$ cat config.mk
export PLATFORM = ihp-sg13g2
export DESIGN_NAME = mem_arbiter
export DESIGN_NICKNAME = d
export VERILOG_FILES = /design/src/rtl/mem_arbiter_pkg.sv /design/src/rtl/mem_arbiter_pick.sv /design/src/rtl/mem_arbiter.sv
export SDC_FILE = /design/constraint.sdc
export NUM_CORES = 1
export LEC_CHECK = 0
export ABC_AREA = 1
export CORE_UTILIZATION = 59
export CTS_CLUSTER_SIZE = 6
export DETAILED_ROUTE_END_ITERATION = 10
export DONT_BUFFER_PORTS = 1
export PLACE_DENSITY = 0.77
export SLEW_MARGIN = 10
export SYNTH_ARGS = -nofsm -noshare
export SYNTH_HDL_FRONTEND = slang
export SYNTH_SLANG_ARGS = --single-unit
$ cat constraint.sdc
create_clock -name clk -period 3.5 [get_ports clk]
set_input_delay 0 -clock clk [delete_from_list [all_inputs] [get_ports clk]]
set_output_delay 0 -clock clk [all_outputs]
set_load 0.005 [all_outputs]
$ cat src/rtl/mem_arbiter_pkg.sv
// Shared types and constants for the I/D main-memory arbiter.
// Optional round-robin tie-break is enabled with the MEM_ARB_RR_EN macro.
package mem_arbiter_pkg;

   localparam int unsigned GNT_W = 2;
   localparam int unsigned GNT_I = 0;
   localparam int unsigned GNT_D = 1;

   typedef enum logic [1:0] {
      ARB_IDLE    = 2'd0,
      ARB_GRANT_I = 2'd1,
      ARB_GRANT_D = 2'd2,
      ARB_RELEASE = 2'd3
   } arb_state_e;

   // Identity of the requester that owned the last completed transfer
   typedef enum logic {
      OWNER_I = 1'b0,
      OWNER_D = 1'b1
   } owner_e;

   function automatic logic is_grant_state(input arb_state_e st);
      return (st == ARB_GRANT_I) || (st == ARB_GRANT_D);
   endfunction

endpackage

$ cat src/rtl/mem_arbiter_pick.sv
// Combinational 2-way request picker returning a one-hot winner.
// MEM_ARB_RR_EN selects round-robin tie-break; otherwise D-side has fixed priority.
module arb_pick
   import mem_arbiter_pkg::*;
(
   input  logic             i_valid,
   input  logic             d_valid,
   input  logic             last_owner,
   output logic [GNT_W-1:0] pick
);

`ifdef MEM_ARB_RR_EN
   // On a tie, favour whoever did not own the last completed transfer
   always_comb begin
      pick = '0;
      if (i_valid && d_valid) begin
         if (last_owner == 1'(OWNER_D)) begin
            pick[GNT_I] = 1'b1;
         end else begin
            pick[GNT_D] = 1'b1;
         end
      end else if (d_valid) begin
         pick[GNT_D] = 1'b1;
      end else if (i_valid) begin
         pick[GNT_I] = 1'b1;
      end
   end
`else
   logic unused_last_owner;
   assign unused_last_owner = last_owner;

   always_comb begin
      pick = '0;
      if (d_valid) begin
         pick[GNT_D] = 1'b1;
      end else if (i_valid) begin
         pick[GNT_I] = 1'b1;
      end
   end
`endif

endmodule

$ cat src/rtl/mem_arbiter.sv
// Arbitrates the single main-memory port between I-cache and D-cache engines.
// Define MEM_ARB_RR_EN for round-robin tie-break; default is fixed D-side priority.
module mem_arbiter
   import mem_arbiter_pkg::*;
#(
   parameter int unsigned ADDR_W = 32,
   parameter int unsigned DATA_W = 32
) (
   input  logic              clk,
   input  logic              rst,
   input  logic [ADDR_W-1:0] i_req_addr,
   input  logic              i_req_valid,
   input  logic              i_req_wr,
   input  logic [DATA_W-1:0] i_wr_data,
   output logic              i_req_ready,
   output logic [DATA_W-1:0] i_req_data,
   input  logic [ADDR_W-1:0] d_req_addr,
   input  logic              d_req_valid,
   input  logic              d_req_wr,
   input  logic [DATA_W-1:0] d_wr_data,
   output logic              d_req_ready,
   output logic [DATA_W-1:0] d_req_data,
   output logic [ADDR_W-1:0] mem_req_addr,
   output logic [DATA_W-1:0] mem_wr_data,
   output logic              mem_req_valid,
   output logic              mem_req_wr,
   input  logic              mem_req_ready,
   input  logic [DATA_W-1:0] mem_req_data,
   output logic [1:0]        grant
);

   arb_state_e        state_q;
   logic [ADDR_W-1:0] addr_q;
   logic [DATA_W-1:0] wdata_q;
   logic              valid_q;
   logic              wr_q;
   logic [GNT_W-1:0]  grant_q;
   logic [GNT_W-1:0]  pick;
   logic              last_owner;
   logic              xfer_done;

   assign xfer_done = is_grant_state(state_q) && mem_req_ready;

`ifdef MEM_ARB_RR_EN
   logic last_owner_q;

   // Remembers who completed the most recent transfer for the tie-break
   always_ff @(posedge clk or posedge rst) begin
      if (rst) begin
         last_owner_q <= 1'(OWNER_I);
      end else if (xfer_done) begin
         last_owner_q <= (state_q == ARB_GRANT_D);
      end
   end

   assign last_owner = last_owner_q;
`else
   assign last_owner = 1'(OWNER_I);
`endif

   arb_pick u_pick (
      .i_valid    (i_req_valid),
      .d_valid    (d_req_valid),
      .last_owner (last_owner),
      .pick       (pick)
   );

   // Arbitration FSM; memory-side outputs are held stable while granted
   always_ff @(posedge clk or posedge rst) begin
      if (rst) begin
         state_q <= ARB_IDLE;
         addr_q  <= '0;
         wdata_q <= '0;
         valid_q <= 1'b0;
         wr_q    <= 1'b0;
         grant_q <= '0;
      end else begin
         case (state_q)
            ARB_IDLE: begin
               if (pick[GNT_D]) begin
                  addr_q         <= d_req_addr;
                  wdata_q        <= d_wr_data;
                  wr_q           <= d_req_wr;
                  valid_q        <= 1'b1;
                  grant_q        <= '0;
                  grant_q[GNT_D] <= 1'b1;
                  state_q        <= ARB_GRANT_D;
               end else if (pick[GNT_I]) begin
                  addr_q         <= i_req_addr;
                  wdata_q        <= i_wr_data;
                  wr_q           <= i_req_wr;
                  valid_q        <= 1'b1;
                  grant_q        <= '0;
                  grant_q[GNT_I] <= 1'b1;
                  state_q        <= ARB_GRANT_I;
               end
            end
            ARB_GRANT_I, ARB_GRANT_D: begin
               if (mem_req_ready) begin
                  valid_q <= 1'b0;
                  wr_q    <= 1'b0;
                  grant_q <= '0;
                  state_q <= ARB_RELEASE;
               end
            end
            ARB_RELEASE: begin
               state_q <= ARB_IDLE;
            end
            default: begin
               state_q <= ARB_IDLE;
            end
         endcase
      end
   end

   assign mem_req_addr  = addr_q;
   assign mem_wr_data   = wdata_q;
   assign mem_req_valid = valid_q;
   assign mem_req_wr    = wr_q;
   assign grant         = grant_q;

   // Response routing: only the owner sees ready/data, and only while it still requests
   assign i_req_ready = grant_q[GNT_I] && mem_req_ready && i_req_valid;
   assign d_req_ready = grant_q[GNT_D] && mem_req_ready && d_req_valid;
   assign i_req_data  = grant_q[GNT_I] ? mem_req_data : '0;
   assign d_req_data  = grant_q[GNT_D] ? mem_req_data : '0;

endmodule

## After elaboration in Yosys (flattened, before gate mapping)

Cells that the tools add are included.

- Output and inout bits: 134
- Bits in writable memories: 0
- Input port bits: 167
- Register bits: 70
- Bits in read-only memories: 0
- Latch bits: 0
- Memories: 0

- Equality and inequality tests: 5
- Muxes and demuxes: 22
- Bitwise logic cells: 0
- Add/subtract/negate cells: 0
- Shift-type cells: 0
- $mul: 0
- Divide/modulo/power cells: 0
- Reductions and logical operators: 11
- Magnitude comparators: 0

Operators by type and width:

| cell | number |
|---|---|
| 32-bit two-way mux | 6 |
| 1-bit two-way mux | 8 |
| 2-bit two-way mux | 4 |
| 2-bit one-hot mux with 3 select lines | 1 |
| 2-bit == test (second input constant) | 2 |
| 1-bit logical AND | 4 |
| 1-bit one-hot mux with 2 select lines | 2 |
| 2-bit one-hot mux with 2 select lines | 1 |
| 2-bit AND reduction | 2 |
| 2-bit nonzero test | 2 |
| 3-bit inequality test (second input constant) | 1 |
| 3-bit AND reduction | 1 |
| 2-bit by 1-bit == test with 1-bit output (second input constant) | 1 |
| 2-bit logical NOT | 1 |
| 2-bit inequality test (second input constant) | 1 |
| 2-bit OR reduction | 1 |

## Longest topological paths before layout

Gate-level depths: netlist of the first run.

- Depth after elaboration: 5
- Gate-level depth with buffers: 7

## Cells and area by module

A second synthesis of the first run with hierarchy kept.

- Cells, all modules: 536
- Area, all modules: 7538.8 um2

Modules (own cells, without submodules):

| module | sequential area each (um2) | times used | cells each | area each (um2) |
|---|---|---|---|---|
| mem_arbiter | 3429.2 | 1 | 533 | 7513.4 |
| arb_pick | 0.0 | 1 | 3 | 25.4 |

## Least setup slack after synthesis of the first run

OpenSTA, ideal clock, no wires.

- Path type: register -> register
- Start point: register state_q[0]
- End point: register wdata_q[2] (netlist: mem_wr_data[2])
- Data arrival time: 0.679 ns
- Period minus slack after synthesis: 0.804 ns
- Path slack: 2.696 ns
- Stages on the path, launching flop included: 7
- Path through: dfrbpq_1 nor2_2 inv_1 nor2_2 buf_2 buf_8 a21oi_1

- Longest elaborated chain between the ends: 2

RTL lines:

| element | line | source |
|---|---|---|
| from (decl) | mem_arbiter.sv:32 | `arb_state_e state_q;` |
| from (signal assigned) | mem_arbiter.sv:71 | `state_q <= ARB_IDLE;` |
| from (signal assigned) | mem_arbiter.sv:87 | `state_q <= ARB_GRANT_D;` |
| from (signal assigned) | mem_arbiter.sv:95 | `state_q <= ARB_GRANT_I;` |
| 2-bit logical NOT | mem_arbiter.sv:78 | `case (state_q)` |
| 2-bit AND reduction (no source line) | n/a |  |
| to (signal assigned) | mem_arbiter.sv:82 | `wdata_q <= d_wr_data;` |
| to (signal assigned) | mem_arbiter.sv:90 | `wdata_q <= i_wr_data;` |
| to (decl) | mem_arbiter.sv:34 | `logic [DATA_W-1:0] wdata_q;` |

No other way between the ends.
A chain may end at the register's enable or synchronous reset.

## Worst setup path in the final report of the first run

- Start point: input port d_req_valid
- End point: register addr_q[8] (netlist: mem_req_addr[8])

- Longest elaborated chain between the ends: 3
- Elaborated cells on any way between the ends: 5
- Classes of those cells: 3 x mux; 2 x reduce/logical

RTL lines:

| element | line | source |
|---|---|---|
| from (decl) | mem_arbiter.sv:18 | `input logic d_req_valid,` |
| 1-bit two-way mux | mem_arbiter_pick.sv:34 | `if (d_valid) begin` |
| 2-bit nonzero test (no source line) | n/a |  |
| 2-bit AND reduction (no source line) | n/a |  |
| to (signal assigned) | mem_arbiter.sv:81 | `addr_q <= d_req_addr;` |
| to (signal assigned) | mem_arbiter.sv:89 | `addr_q <= i_req_addr;` |
| to (decl) | mem_arbiter.sv:33 | `logic [ADDR_W-1:0] addr_q;` |

Several ways; a longest one is shown, not always the timed one.

==> results.py, run 1 <==
metrics = {
    "clock_network": {
        "cts_tree": "built",
        "cts-root-buf": "buf_4",
        "cts_buffer_depth": 2,
        "numClockSinks": 70,
        "clk_pin_slew_ns": 0.04,
        "cts_buffers": 17,
        "worstSkewPairLatency_ns": 0.33,
        "cts_resized": 0,
        "h-tree-depth": 4,
    },
    "finish": {
        "antenna_cells": 0,
        "drive_gt1_share_pct": 2.941,
        "fin_util_pct": 84.85,
        "final_cells": 714,
        "area_growth_syn_to_layout_pct": 37.35,
        "nets": 873,
    },
    "global_routing": {
        "grt_pass1_vias": 4063,
        "grt_max_degree": 17,
        "grt.total_usage_pct": 14.37,
        "grt-ovfl-total": 0,
        "grt_pass1_wl_um": 33260,
        "antenna_found_initial": 0,
    },
    "setup_path": {
        "worstPathCellList": "dlygate4sd3_1 -> inv_2 -> buf_1 -> buf_1 -> buf_1 -> buf_1 -> nand2b_1 -> o21ai_1 -> dlygate4sd3_1 -> a21oi_1",
        "crit_top_cell": "buf_1",
        "setup.worst_path.start_class": "input port",
        "critPathTopFamily": "buffers and inverters",
        "critPathMaxStageDelay_ns": 0.43,
        "crit_buf_inv": 7,
        "worstPathArrival_ns": 1.99,
        "cp_slowest_cell": "dlygate4sd3_1",
        "end_kind": "register",
        "cp.required_ns": 3.69,
        "worstSetupPathType": "input port to register",
        "cp_max_fo": 8,
    },
    "outcome": {
        "status": "complete, but fails checks",
        "violations": "max-fanout violations",
    },
    "floorplanning": {
        "die_width_um": 145.1,
        "start_util_pct": 61.78,
        "std_cell_rows": 28,
        "core_area_um2": 11580,
        "die_h_um": 145.1,
        "ios": 301,
        "num_tap_cells": 0,
        "dieArea_um2": 21060,
    },
    "logic_synthesis": {
        "syn-cell-area_um2": 7156,
        "synthXorXnorAreaFrac_pct": 0.2028,
        "synthMuxAreaShare_pct": 0,
        "synthSimpleGateAreaFrac_pct": 23.96,
        "netlist.area_leader.share_pct": 47.92,
        "synth_comb_area_leader": "simple AND/OR/NAND/NOR gates",
        "synth_top_cell_by_area": "dfrbpq_1",
        "synth_compound_area_share_pct": 16.73,
        "yosysWarnings": 1,
        "synthTopCellsByArea": "dfrbpq_1 48%, o21ai_1 8.6%, a21oi_1 8.1%",
        "netlist_instances": 531,
        "synthDistinctLibCells": 18,
        "synth.avg_cell_area_um2": 13.48,
        "ys_ff_latch": 70,
        "syn-num-nets": 698,
        "synth.yosys.seq_area_share_pct": 47.92,
    },
    "sta": {
        "setup_ws_ns": 1.702,
        "drv_fanout": 1,
        "layout_min_cycle_time_ns": 1.798,
        "clock-skew-final_ns": 0.003146,
        "hold_viol_final": 0,
        "clock.fmax_mhz": 556.1,
        "slew_violations": 0,
        "slew_headroom_pct": 90.15,
        "fin_crit_sh_pct": 51.38,
        "setup_viol": 0,
        "rsz0062_at_grt": "false",
        "worst_slew_pin_slew_ns": 0.2470,
        "fin_setup_tns_ns": 0,
    },
    "power_and_ir_drop": {
        "fin_total_pwr_w": 0.003268,
        "leakage_nw": 215.2,
        "power_density_nw_per_um2": 332.5,
        "ir_drop_mv": 6.201,
    },
    "drt": {
        "route.detailed.wl_per_inst_um": 34.13,
        "ant_nets": 0,
        "routed-via-count": 4617,
        "drc_errors": 0,
        "drt_iter0_drc": 618,
        "vias_per_cell": 6.466,
        "drt-total-wl_um": 24370,
        "first_pass_iters": 4,
    },
    "placed_design": {
        "io_buffers": 0,
        "dp.cells": 553,
        "post-place-ws_ns": 1.947,
        "gp_congestion": 0.6230,
        "hpwl_um": 14800,
    },
    "run": {
        "cap_violations": 0,
    },
    "worst_hold_path": {
        "hold_path.class": "input port to output pin",
    },
}
cell type report:
cell class	instances	area, µm²
repair buffers	193	2616
inverters	75	410.1
fillers	363	1755
clock inverters	10	54.43
flip-flops and latches	70	3429
clock buffers	17	391.9
multi-input cells	349	2927
power by group:
group | internal [W] | switching, W
clock | 0.000353 | 0.000240
sequential | 0.00158 | 0.000236
combinational | 0.000334 | 0.000529
path summary, 6_finish.rpt:
path | startpoint | end | slack (ns) | cells after the start
min reg2reg | mem_req_addr[27] | mem_req_addr[27] | 0.33 | 2
min | mem_req_data[27] | d_req_data[27] | 0.06 | 2
max | d_req_valid | mem_req_addr[8] | 1.70 | 10
max in group asynchronous | rst | mem_req_addr[23] | 2.18 | 6
max reg2reg | state_q[0] | mem_req_addr[16] | 1.74 | 10
min in group asynchronous | rst | mem_wr_data[15] | 0.37 | 2
metal layers:
metal   wire (µm)  up-vias  GRT usage (%)
Metal5          0        -              0
Metal4       2145        0          1.217
Metal1          -     2065              -
Metal3       9243      324          19.06
Metal2      12980     2228          40.05
cells in the final DEF (no fill, tap or decap), drive strengths merged:
cell | netlist | routed
inv | 75 | 85
nor2 | 70 | 70
a21oi | 64 | 64
nand4 | 1 | 1
nand3 | 5 | 5
nor3 | 1 | 1
dfrbpq | 70 | 70
and3 | 1 | 1
nand2b | 64 | 64
dlygate4sd3 | 0 | 134
xnor2 | 1 | 1
o21ai | 68 | 68
nand2 | 74 | 74
buf | 37 | 76
cell families (layout without fill, tap and decap cells):
| group | count (synthesis) | in the layout |
|---|---|---|
| AO/OA/AOI/OAI | 132 | 132 |
| XOR/XNOR | 1 | 1 |
| buffers and inverters | 112 | 295 |
| flip-flops | 70 | 70 |
| AND/OR/NAND/NOR | 216 | 216 |
flip-flops by register name (all words and copies together) (netlist names):
| name | count |
|---|---|
| grant | 2 |
| mem_req_addr | 32 |
| mem_req_valid | 1 |
| mem_req_wr | 1 |
| mem_wr_data | 32 |
| state_q | 2 |
Yosys cell counts:
master	number
a21oi_1	64
and3_1	1
buf_1	13
buf_2	13
buf_4	9
buf_8	2
dfrbpq_1	70
inv_1	74
inv_2	1
nand2_1	74
nand2b_1	64
nand3_1	5
nand4_1	1
nor2_1	67
nor2_2	3
nor3_1	1
o21ai_1	68
xnor2_1	1
stage by stage:
stage               cell area [µm²]  hold slack [ns]
floorplan                      7156          0.05178
global placement               7194          0.06377
detailed placement             7194          0.06473
CTS                            9551          -0.1532
global route                   9829          0.06850
finish                         9829          0.06282
repair_timing:
action	CTS	global route
setup buffers	0	0
hold buffers	117	17
hold endpoints to repair	76	14
(Power assumes the default switching activity.)
==> run 2: changes to the inputs <==
--- a/config.mk
+++ b/config.mk
@@ -5,7 +5,7 @@
 export SDC_FILE = /design/constraint.sdc
 export NUM_CORES = 1
 export LEC_CHECK = 0
-export ABC_AREA = 1
+export ABC_AREA = 0
 export CORE_UTILIZATION = 59
 export CTS_CLUSTER_SIZE = 6
 export DETAILED_ROUTE_END_ITERATION = 10
==> constraint.sdc (replaced) <==
create_clock -name clk -period 1.7 [get_ports clk]
set_input_delay 0 -clock clk [delete_from_list [all_inputs] [get_ports clk]]
set_output_delay 0 -clock clk [all_outputs]
set_load 0.005 [all_outputs]
==> results.py, run 2 <==
metrics = {
    "setup_path": {
        "rr_endpoint": "mem_req_addr[5]",
        "r2r-start": "state_q[0]",
        "worstPathArrival_ns": 1.47,
        "endpoint": "mem_req_addr[5]",
        "rr_worst_depth": 5,
        "cp_slowest_cell": "buf_1",
        "cp_max_fo": 8,
        "worst-path-stages": 5,
        "end_kind": "register",
        "worstSetupPathType": "register to register",
        "setup.worst_path.start_class": "register",
        "critPathTopFamily": "buffers and inverters",
        "critPathMaxStageDelay_ns": 0.24,
        "crit_buf_inv": 2,
        "reg2reg_setup_slack_ns": 0.43,
        "worstPathCellList": "nor2_2 -> nor2b_2 -> buf_2 -> buf_1 -> mux2_1",
        "crit_start": "state_q[0]",
        "cp.required_ns": 1.90,
    },
    "finish": {
        "layout_commonest_cell": "dlygate4sd3_1",
        "nets": 650,
        "fill_cells": 370,
        "seq_area_um2": 3429,
        "drive_gt1_share_pct": 16.70,
        "final_cell_mix": "138 x dlygate4sd3_1, 70 x dfrbpq_1, 69 x mux2_1",
        "antenna_cells": 0,
        "multi_input_area_um2": 3282,
        "area_growth_syn_to_layout_pct": 31.75,
    },
    "drt": {
        "first_pass_iters": 4,
        "drt-total-wl_um": 20220,
        "drt_iter0_drc": 290,
        "ant_nets": 0,
        "drc_errors": 0,
        "routed-via-count": 3091,
        "route.detailed.wl_per_inst_um": 41.18,
        "vias_per_cell": 6.295,
    },
    "power_and_ir_drop": {
        "leakage_nw": 274.1,
        "ir_drop_mv": 10.40,
        "power_density_nw_per_um2": 704.3,
    },
    "sta": {
        "clock-skew-final_ns": 0.006368,
        "slew_violations": 0,
        "drv_fanout": 1,
        "worst_hold_slack_ns": 0.06691,
        "fin_crit_sh_pct": 74.60,
        "clock.fmax_mhz": 788.5,
        "fin_setup_tns_ns": 0,
        "hold_viol_final": 0,
        "setup_viol": 0,
        "layout_min_cycle_time_ns": 1.268,
        "slew_headroom_pct": 90.16,
        "rsz0062_at_grt": "false",
        "worst_slew_pin_slew_ns": 0.2468,
    },
    "global_routing": {
        "grt-ovfl-total": 0,
        "grt_pass1_wl_um": 26180,
        "grt.total_usage_pct": 11.33,
        "antenna_found_initial": 0,
        "grt_pass1_vias": 2992,
        "grt_max_degree": 71,
    },
    "floorplanning": {
        "die_width_um": 146.6,
        "die_h_um": 146.6,
        "std_cell_rows": 29,
        "ios": 301,
        "num_tap_cells": 0,
        "core_area_um2": 12150,
        "dieArea_um2": 21490,
        "start_util_pct": 60.46,
    },
    "logic_synthesis": {
        "syn-cell-area_um2": 7348,
        "ys_ff_latch": 70,
        "synthDistinctLibCells": 21,
        "synth_compound_area_share_pct": 1.506,
        "synth_top_cell_by_area": "dfrbpq_1",
        "syn-num-nets": 484,
        "synth.yosys.seq_area_share_pct": 46.67,
        "synthTopCellsByArea": "dfrbpq_1 47%, mux2_1 17%, mux2_2 16%",
        "yosysWarnings": 1,
        "synth_comb_area_leader": "multiplexers",
        "synth.avg_cell_area_um2": 23.18,
        "netlist_instances": 317,
        "synth_common_cells": "70 x dfrbpq_1, 69 x mux2_1, 64 x and2_1",
        "ys.flop_type": "dfrbpq_1",
        "synthXorXnorAreaFrac_pct": 0,
        "synthMuxAreaShare_pct": 33.33,
        "yosysMostFrequentCell": "dfrbpq_1",
        "netlist.area_leader.share_pct": 46.67,
        "synthSimpleGateAreaFrac_pct": 9.827,
    },
    "outcome": {
        "status": "complete, but fails checks",
        "violations": "max-fanout violations",
    },
    "placed_design": {
        "hpwl_um": 12890,
        "io_buffers": 0,
        "gp_congestion": 0.6196,
    },
    "run": {
        "cap_violations": 0,
    },
    "clock_network": {
        "worstSkewPairLatency_ns": 0.32,
        "cts_tree": "built",
        "clk_pin_slew_ns": 0.03,
        "cts_buffers": 17,
        "h-tree-depth": 4,
        "numClockSinks": 70,
        "cts_setup_buffers": 0,
        "cts-root-buf": "buf_4",
        "cts_buffer_depth": 2,
    },
    "worst_hold_path": {
        "min_from": "mem_req_data[30]",
        "hold_path.class": "input port to output pin",
    },
}
==> run 2: layer usage <==
layer   vias up  part of all wire (%)  track usage [%]  wire length, µm
Metal4        0                   4.0           0.1506              816
Metal3      106                    41            16.61             8386
Metal5        -                     0                0                0
Metal2     1495                    54            30.23            11020
Metal1     1490                     -                -                -
==> run 2: logic make-up (layout without fill, tap and decap cells) <==
group                  Yosys count  in the layout
flip-flops                      70             70
AND/OR/NAND/NOR                 78             78
multiplexers                   129            129
buffers and inverters           29            203
AO/OA/AOI/OAI                   11             11
==> run 2: power by group <==
part	internal [W]	switching (W)
Sequential	0.00338	0.000501
Combinational	0.00112	0.000632
Clock	0.000725	0.000463
==> run 2: cell type report <==
type	instances	area share, %
multi-input combinational	218	33.90
inverter	5	0.2811
sequential	70	35.42
clock inverter	10	0.5622
clock buffer	17	4.048
timing repair buffer	171	25.79
==> run 2: per-stage QoR <==
step / setup slack [ns] / utilization (%) / instances / total power [W] / cell area, µm²
2_1_floorplan: 0.2711 / - / 317 / 0.005168 / 7348
3_3_place_gp: 0.5548 / 57.44 / 326 / 0.005252 / 6982
3_5_place_dp: 0.4993 / 57.44 / 326 / 0.005290 / 6982
4_1_cts: 0.4382 / 74.68 / 454 / 0.006667 / 9077
5_1_grt: 0.2992 / 79.65 / 491 / 0.007115 / 9682
6_report: 0.4317 / 79.65 / 491 / 0.006819 / 9682
==> run 2: how the worst min path moves through the flow <==
stage	end	slack, ns	cells after the start
after detailed placement	d_req_data[30]	0.07	1
final	d_req_data[30]	0.07	1
after CTS	mem_req_addr[20]	-0.10	2
after floorplan	d_req_data[30]	0.06	1
after global routing	i_req_data[28]	0.07	1
after global placement	d_req_data[30]	0.07	1
==> run 2: worst reg2reg max path, stage delays in order (launching register included) <==
cell and delay (ns):
dfrbpq_1 0.23, nor2_2 0.15, nor2b_2 0.16, buf_2 0.14, buf_1 0.24, mux2_1 0.23
==> run 2: timing repair <==
item	CTS	global route
hold buffers	101	37
hold endpoints to repair	72	20
gates resized for setup	0	0
==> run 3: changes to the inputs <==
--- a/config.mk
+++ b/config.mk
@@ -6,7 +6,7 @@
 export NUM_CORES = 1
 export LEC_CHECK = 0
 export ABC_AREA = 0
-export CORE_UTILIZATION = 59
+export CORE_UTILIZATION = 57
 export CTS_CLUSTER_SIZE = 6
 export DETAILED_ROUTE_END_ITERATION = 10
 export DONT_BUFFER_PORTS = 1
==> constraint.sdc (replaced) <==
create_clock -name clk -period 1 [get_ports clk]
set_input_delay 0 -clock clk [delete_from_list [all_inputs] [get_ports clk]]
set_output_delay 0 -clock clk [all_outputs]
set_load 0.005 [all_outputs]
==> results.py, run 3 (synthesis results as in run 2) <==
metrics = {
    "outcome": {
        "status": "complete, but fails checks",
        "violations": "max-fanout violations",
    },
    "sta": {
        "clock-skew-final_ns": 0.006215,
        "setup_viol": 0,
        "slew_violations": 0,
        "worst_slew_pin_slew_ns": 0.2233,
        "fin_setup_tns_ns": 0,
        "fin_crit_sh_pct": 96.39,
        "worst_hold_slack_ns": 0.06577,
        "rsz0062_at_grt": "true",
        "slew_headroom_pct": 91.09,
        "layout_min_cycle_time_ns": 0.9639,
        "drv_fanout": 1,
        "clock.fmax_mhz": 1037,
        "hold_viol_final": 0,
    },
    "global_routing": {
        "grt_pass1_vias": 3024,
        "use_metal2_pct": 28.58,
        "grt.total_usage_pct": 10.77,
        "grt_max_degree": 71,
        "grt_pass1_wl_um": 25650,
        "grt_use_metal4_pct": 0,
        "use_metal3_pct": 15.95,
        "antenna_found_initial": 0,
        "grt-ovfl-total": 0,
        "busiest_layer": "Metal2",
    },
    "clock_network": {
        "clk_pin_slew_ns": 0.03,
        "cts_buffers": 17,
        "numClockSinks": 70,
        "h-tree-depth": 4,
        "cts_tree": "built",
        "worstSkewPairLatency_ns": 0.33,
        "cts_buffer_depth": 2,
        "cts-root-buf": "buf_4",
    },
    "drt": {
        "drt_iter0_drc": 206,
        "vias_per_cell": 6.190,
        "routed-via-count": 3089,
        "drc_errors": 0,
        "first_pass_iters": 4,
        "ant_nets": 0,
        "drt-total-wl_um": 19790,
        "route.detailed.wl_per_inst_um": 39.66,
    },
    "placed_design": {
        "dpl-instance-area_um2": 7138,
        "gp_congestion": 0.6117,
        "hpwl_um": 13000,
        "io_buffers": 0,
    },
    "finish": {
        "final_cell_mix": "136 x dlygate4sd3_1, 69 x mux2_1, 69 x dfrbpq_1",
        "drive_gt1_share_pct": 20.84,
        "finish.instance_area_um2": 9879,
        "antenna_cells": 0,
        "area_growth_syn_to_layout_pct": 34.44,
        "nets": 658,
        "layout_commonest_cell": "dlygate4sd3_1",
    },
    "setup_path": {
        "cp_max_fo": 8,
        "worstPathArrival_ns": 1.17,
        "cp.required_ns": 1.21,
        "critPathMaxStageDelay_ns": 0.20,
        "critPathTopFamily": "buffers and inverters",
        "end_kind": "register",
        "setup.worst_path.start_class": "register",
        "worstPathCellList": "nor2_2 -> nor2b_2 -> buf_8 -> buf_2 -> mux2_1",
        "crit_buf_inv": 2,
        "cp_slowest_cell": "mux2_1",
        "worstSetupPathType": "register to register",
    },
    "floorplanning": {
        "num_tap_cells": 0,
        "start_util_pct": 59.18,
        "die_width_um": 148.5,
        "dieArea_um2": 22060,
        "std_cell_rows": 29,
        "die_h_um": 148.5,
        "core_area_um2": 12420,
        "ios": 301,
    },
    "worst_hold_path": {
        "hold_path.class": "input port to output pin",
    },
    "power_and_ir_drop": {
        "leakage_nw": 279.0,
        "power_density_nw_per_um2": 1195,
        "ir_drop_mv": 14.72,
    },
    "run": {
        "cap_violations": 0,
    },
}
[run 3: final timing paths]
kind / start / end / slack (ns) / cells after the start
setup / recovery: state_q[0] / mem_req_addr[31] / 0.04 / 5
max in group asynchronous: rst / mem_req_addr[2] / 0.34 / 4
hold reg to reg: mem_req_addr[30] / mem_req_addr[30] / 0.33 / 1
min in group asynchronous: rst / mem_wr_data[6] / 0.27 / 2
setup reg to reg: state_q[0] / mem_req_addr[31] / 0.04 / 5
hold / removal: mem_req_data[30] / d_req_data[30] / 0.07 / 1
[run 3: what timing repair did]
item | 4_1_cts | 5_1_grt
hold buffers | 101 | 35
setup endpoints to repair | 21 | 45
endpoints found under the hold margin | 79 | 20
resized for setup | 5 | 14
setup buffers | 0 | 1
[run 3: final cells by class]
cell class,instances,area (µm²)
fillers,395,2538
clock inverters,10,54.43
inverters,5,29.03
repair buffers,179,2691
flip-flops and latches,70,3431
clock buffers,17,391.9
multi-input cells,218,3282
[run 3: routing by layer]
layer	vias up	wire length (µm)	share of wire [%]
Metal5	-	0	0
Metal4	0	367	1.9
Metal3	76	8364	42
Metal2	1505	11060	56
Metal1	1508	-	-
[run 3: power breakdown]
part           total, W  internal (W)  switching (W)
clock network   0.00200       0.00123       0.000767
logic           0.00322       0.00213        0.00109
registers       0.00659       0.00574       0.000845
[run 3: stage by stage]
| step | power (W) | setup slack (ns) | utilization, % | instances |
|---|---|---|---|---|
| after floorplan | 0.008777 | 0.01283 | - | 317 |
| after global placement | 0.009099 | 0.02484 | 57.48 | 335 |
| after detailed placement | 0.009170 | -0.007911 | 57.48 | 335 |
| after CTS | 0.01151 | 0.01474 | 74.46 | 463 |
| after global routing | 0.01232 | -0.02400 | 79.56 | 499 |
| final | 0.01180 | 0.03610 | 79.56 | 499 |
[run 3: worst reg2reg max path, delay by kind of cell, from the launching register on]
family | cells | stage delay [ns]
buffers and inverters | 2 | 0.26
DFF | 1 | 0.18
muxes | 1 | 0.20
and+or+nand+nor | 2 | 0.21
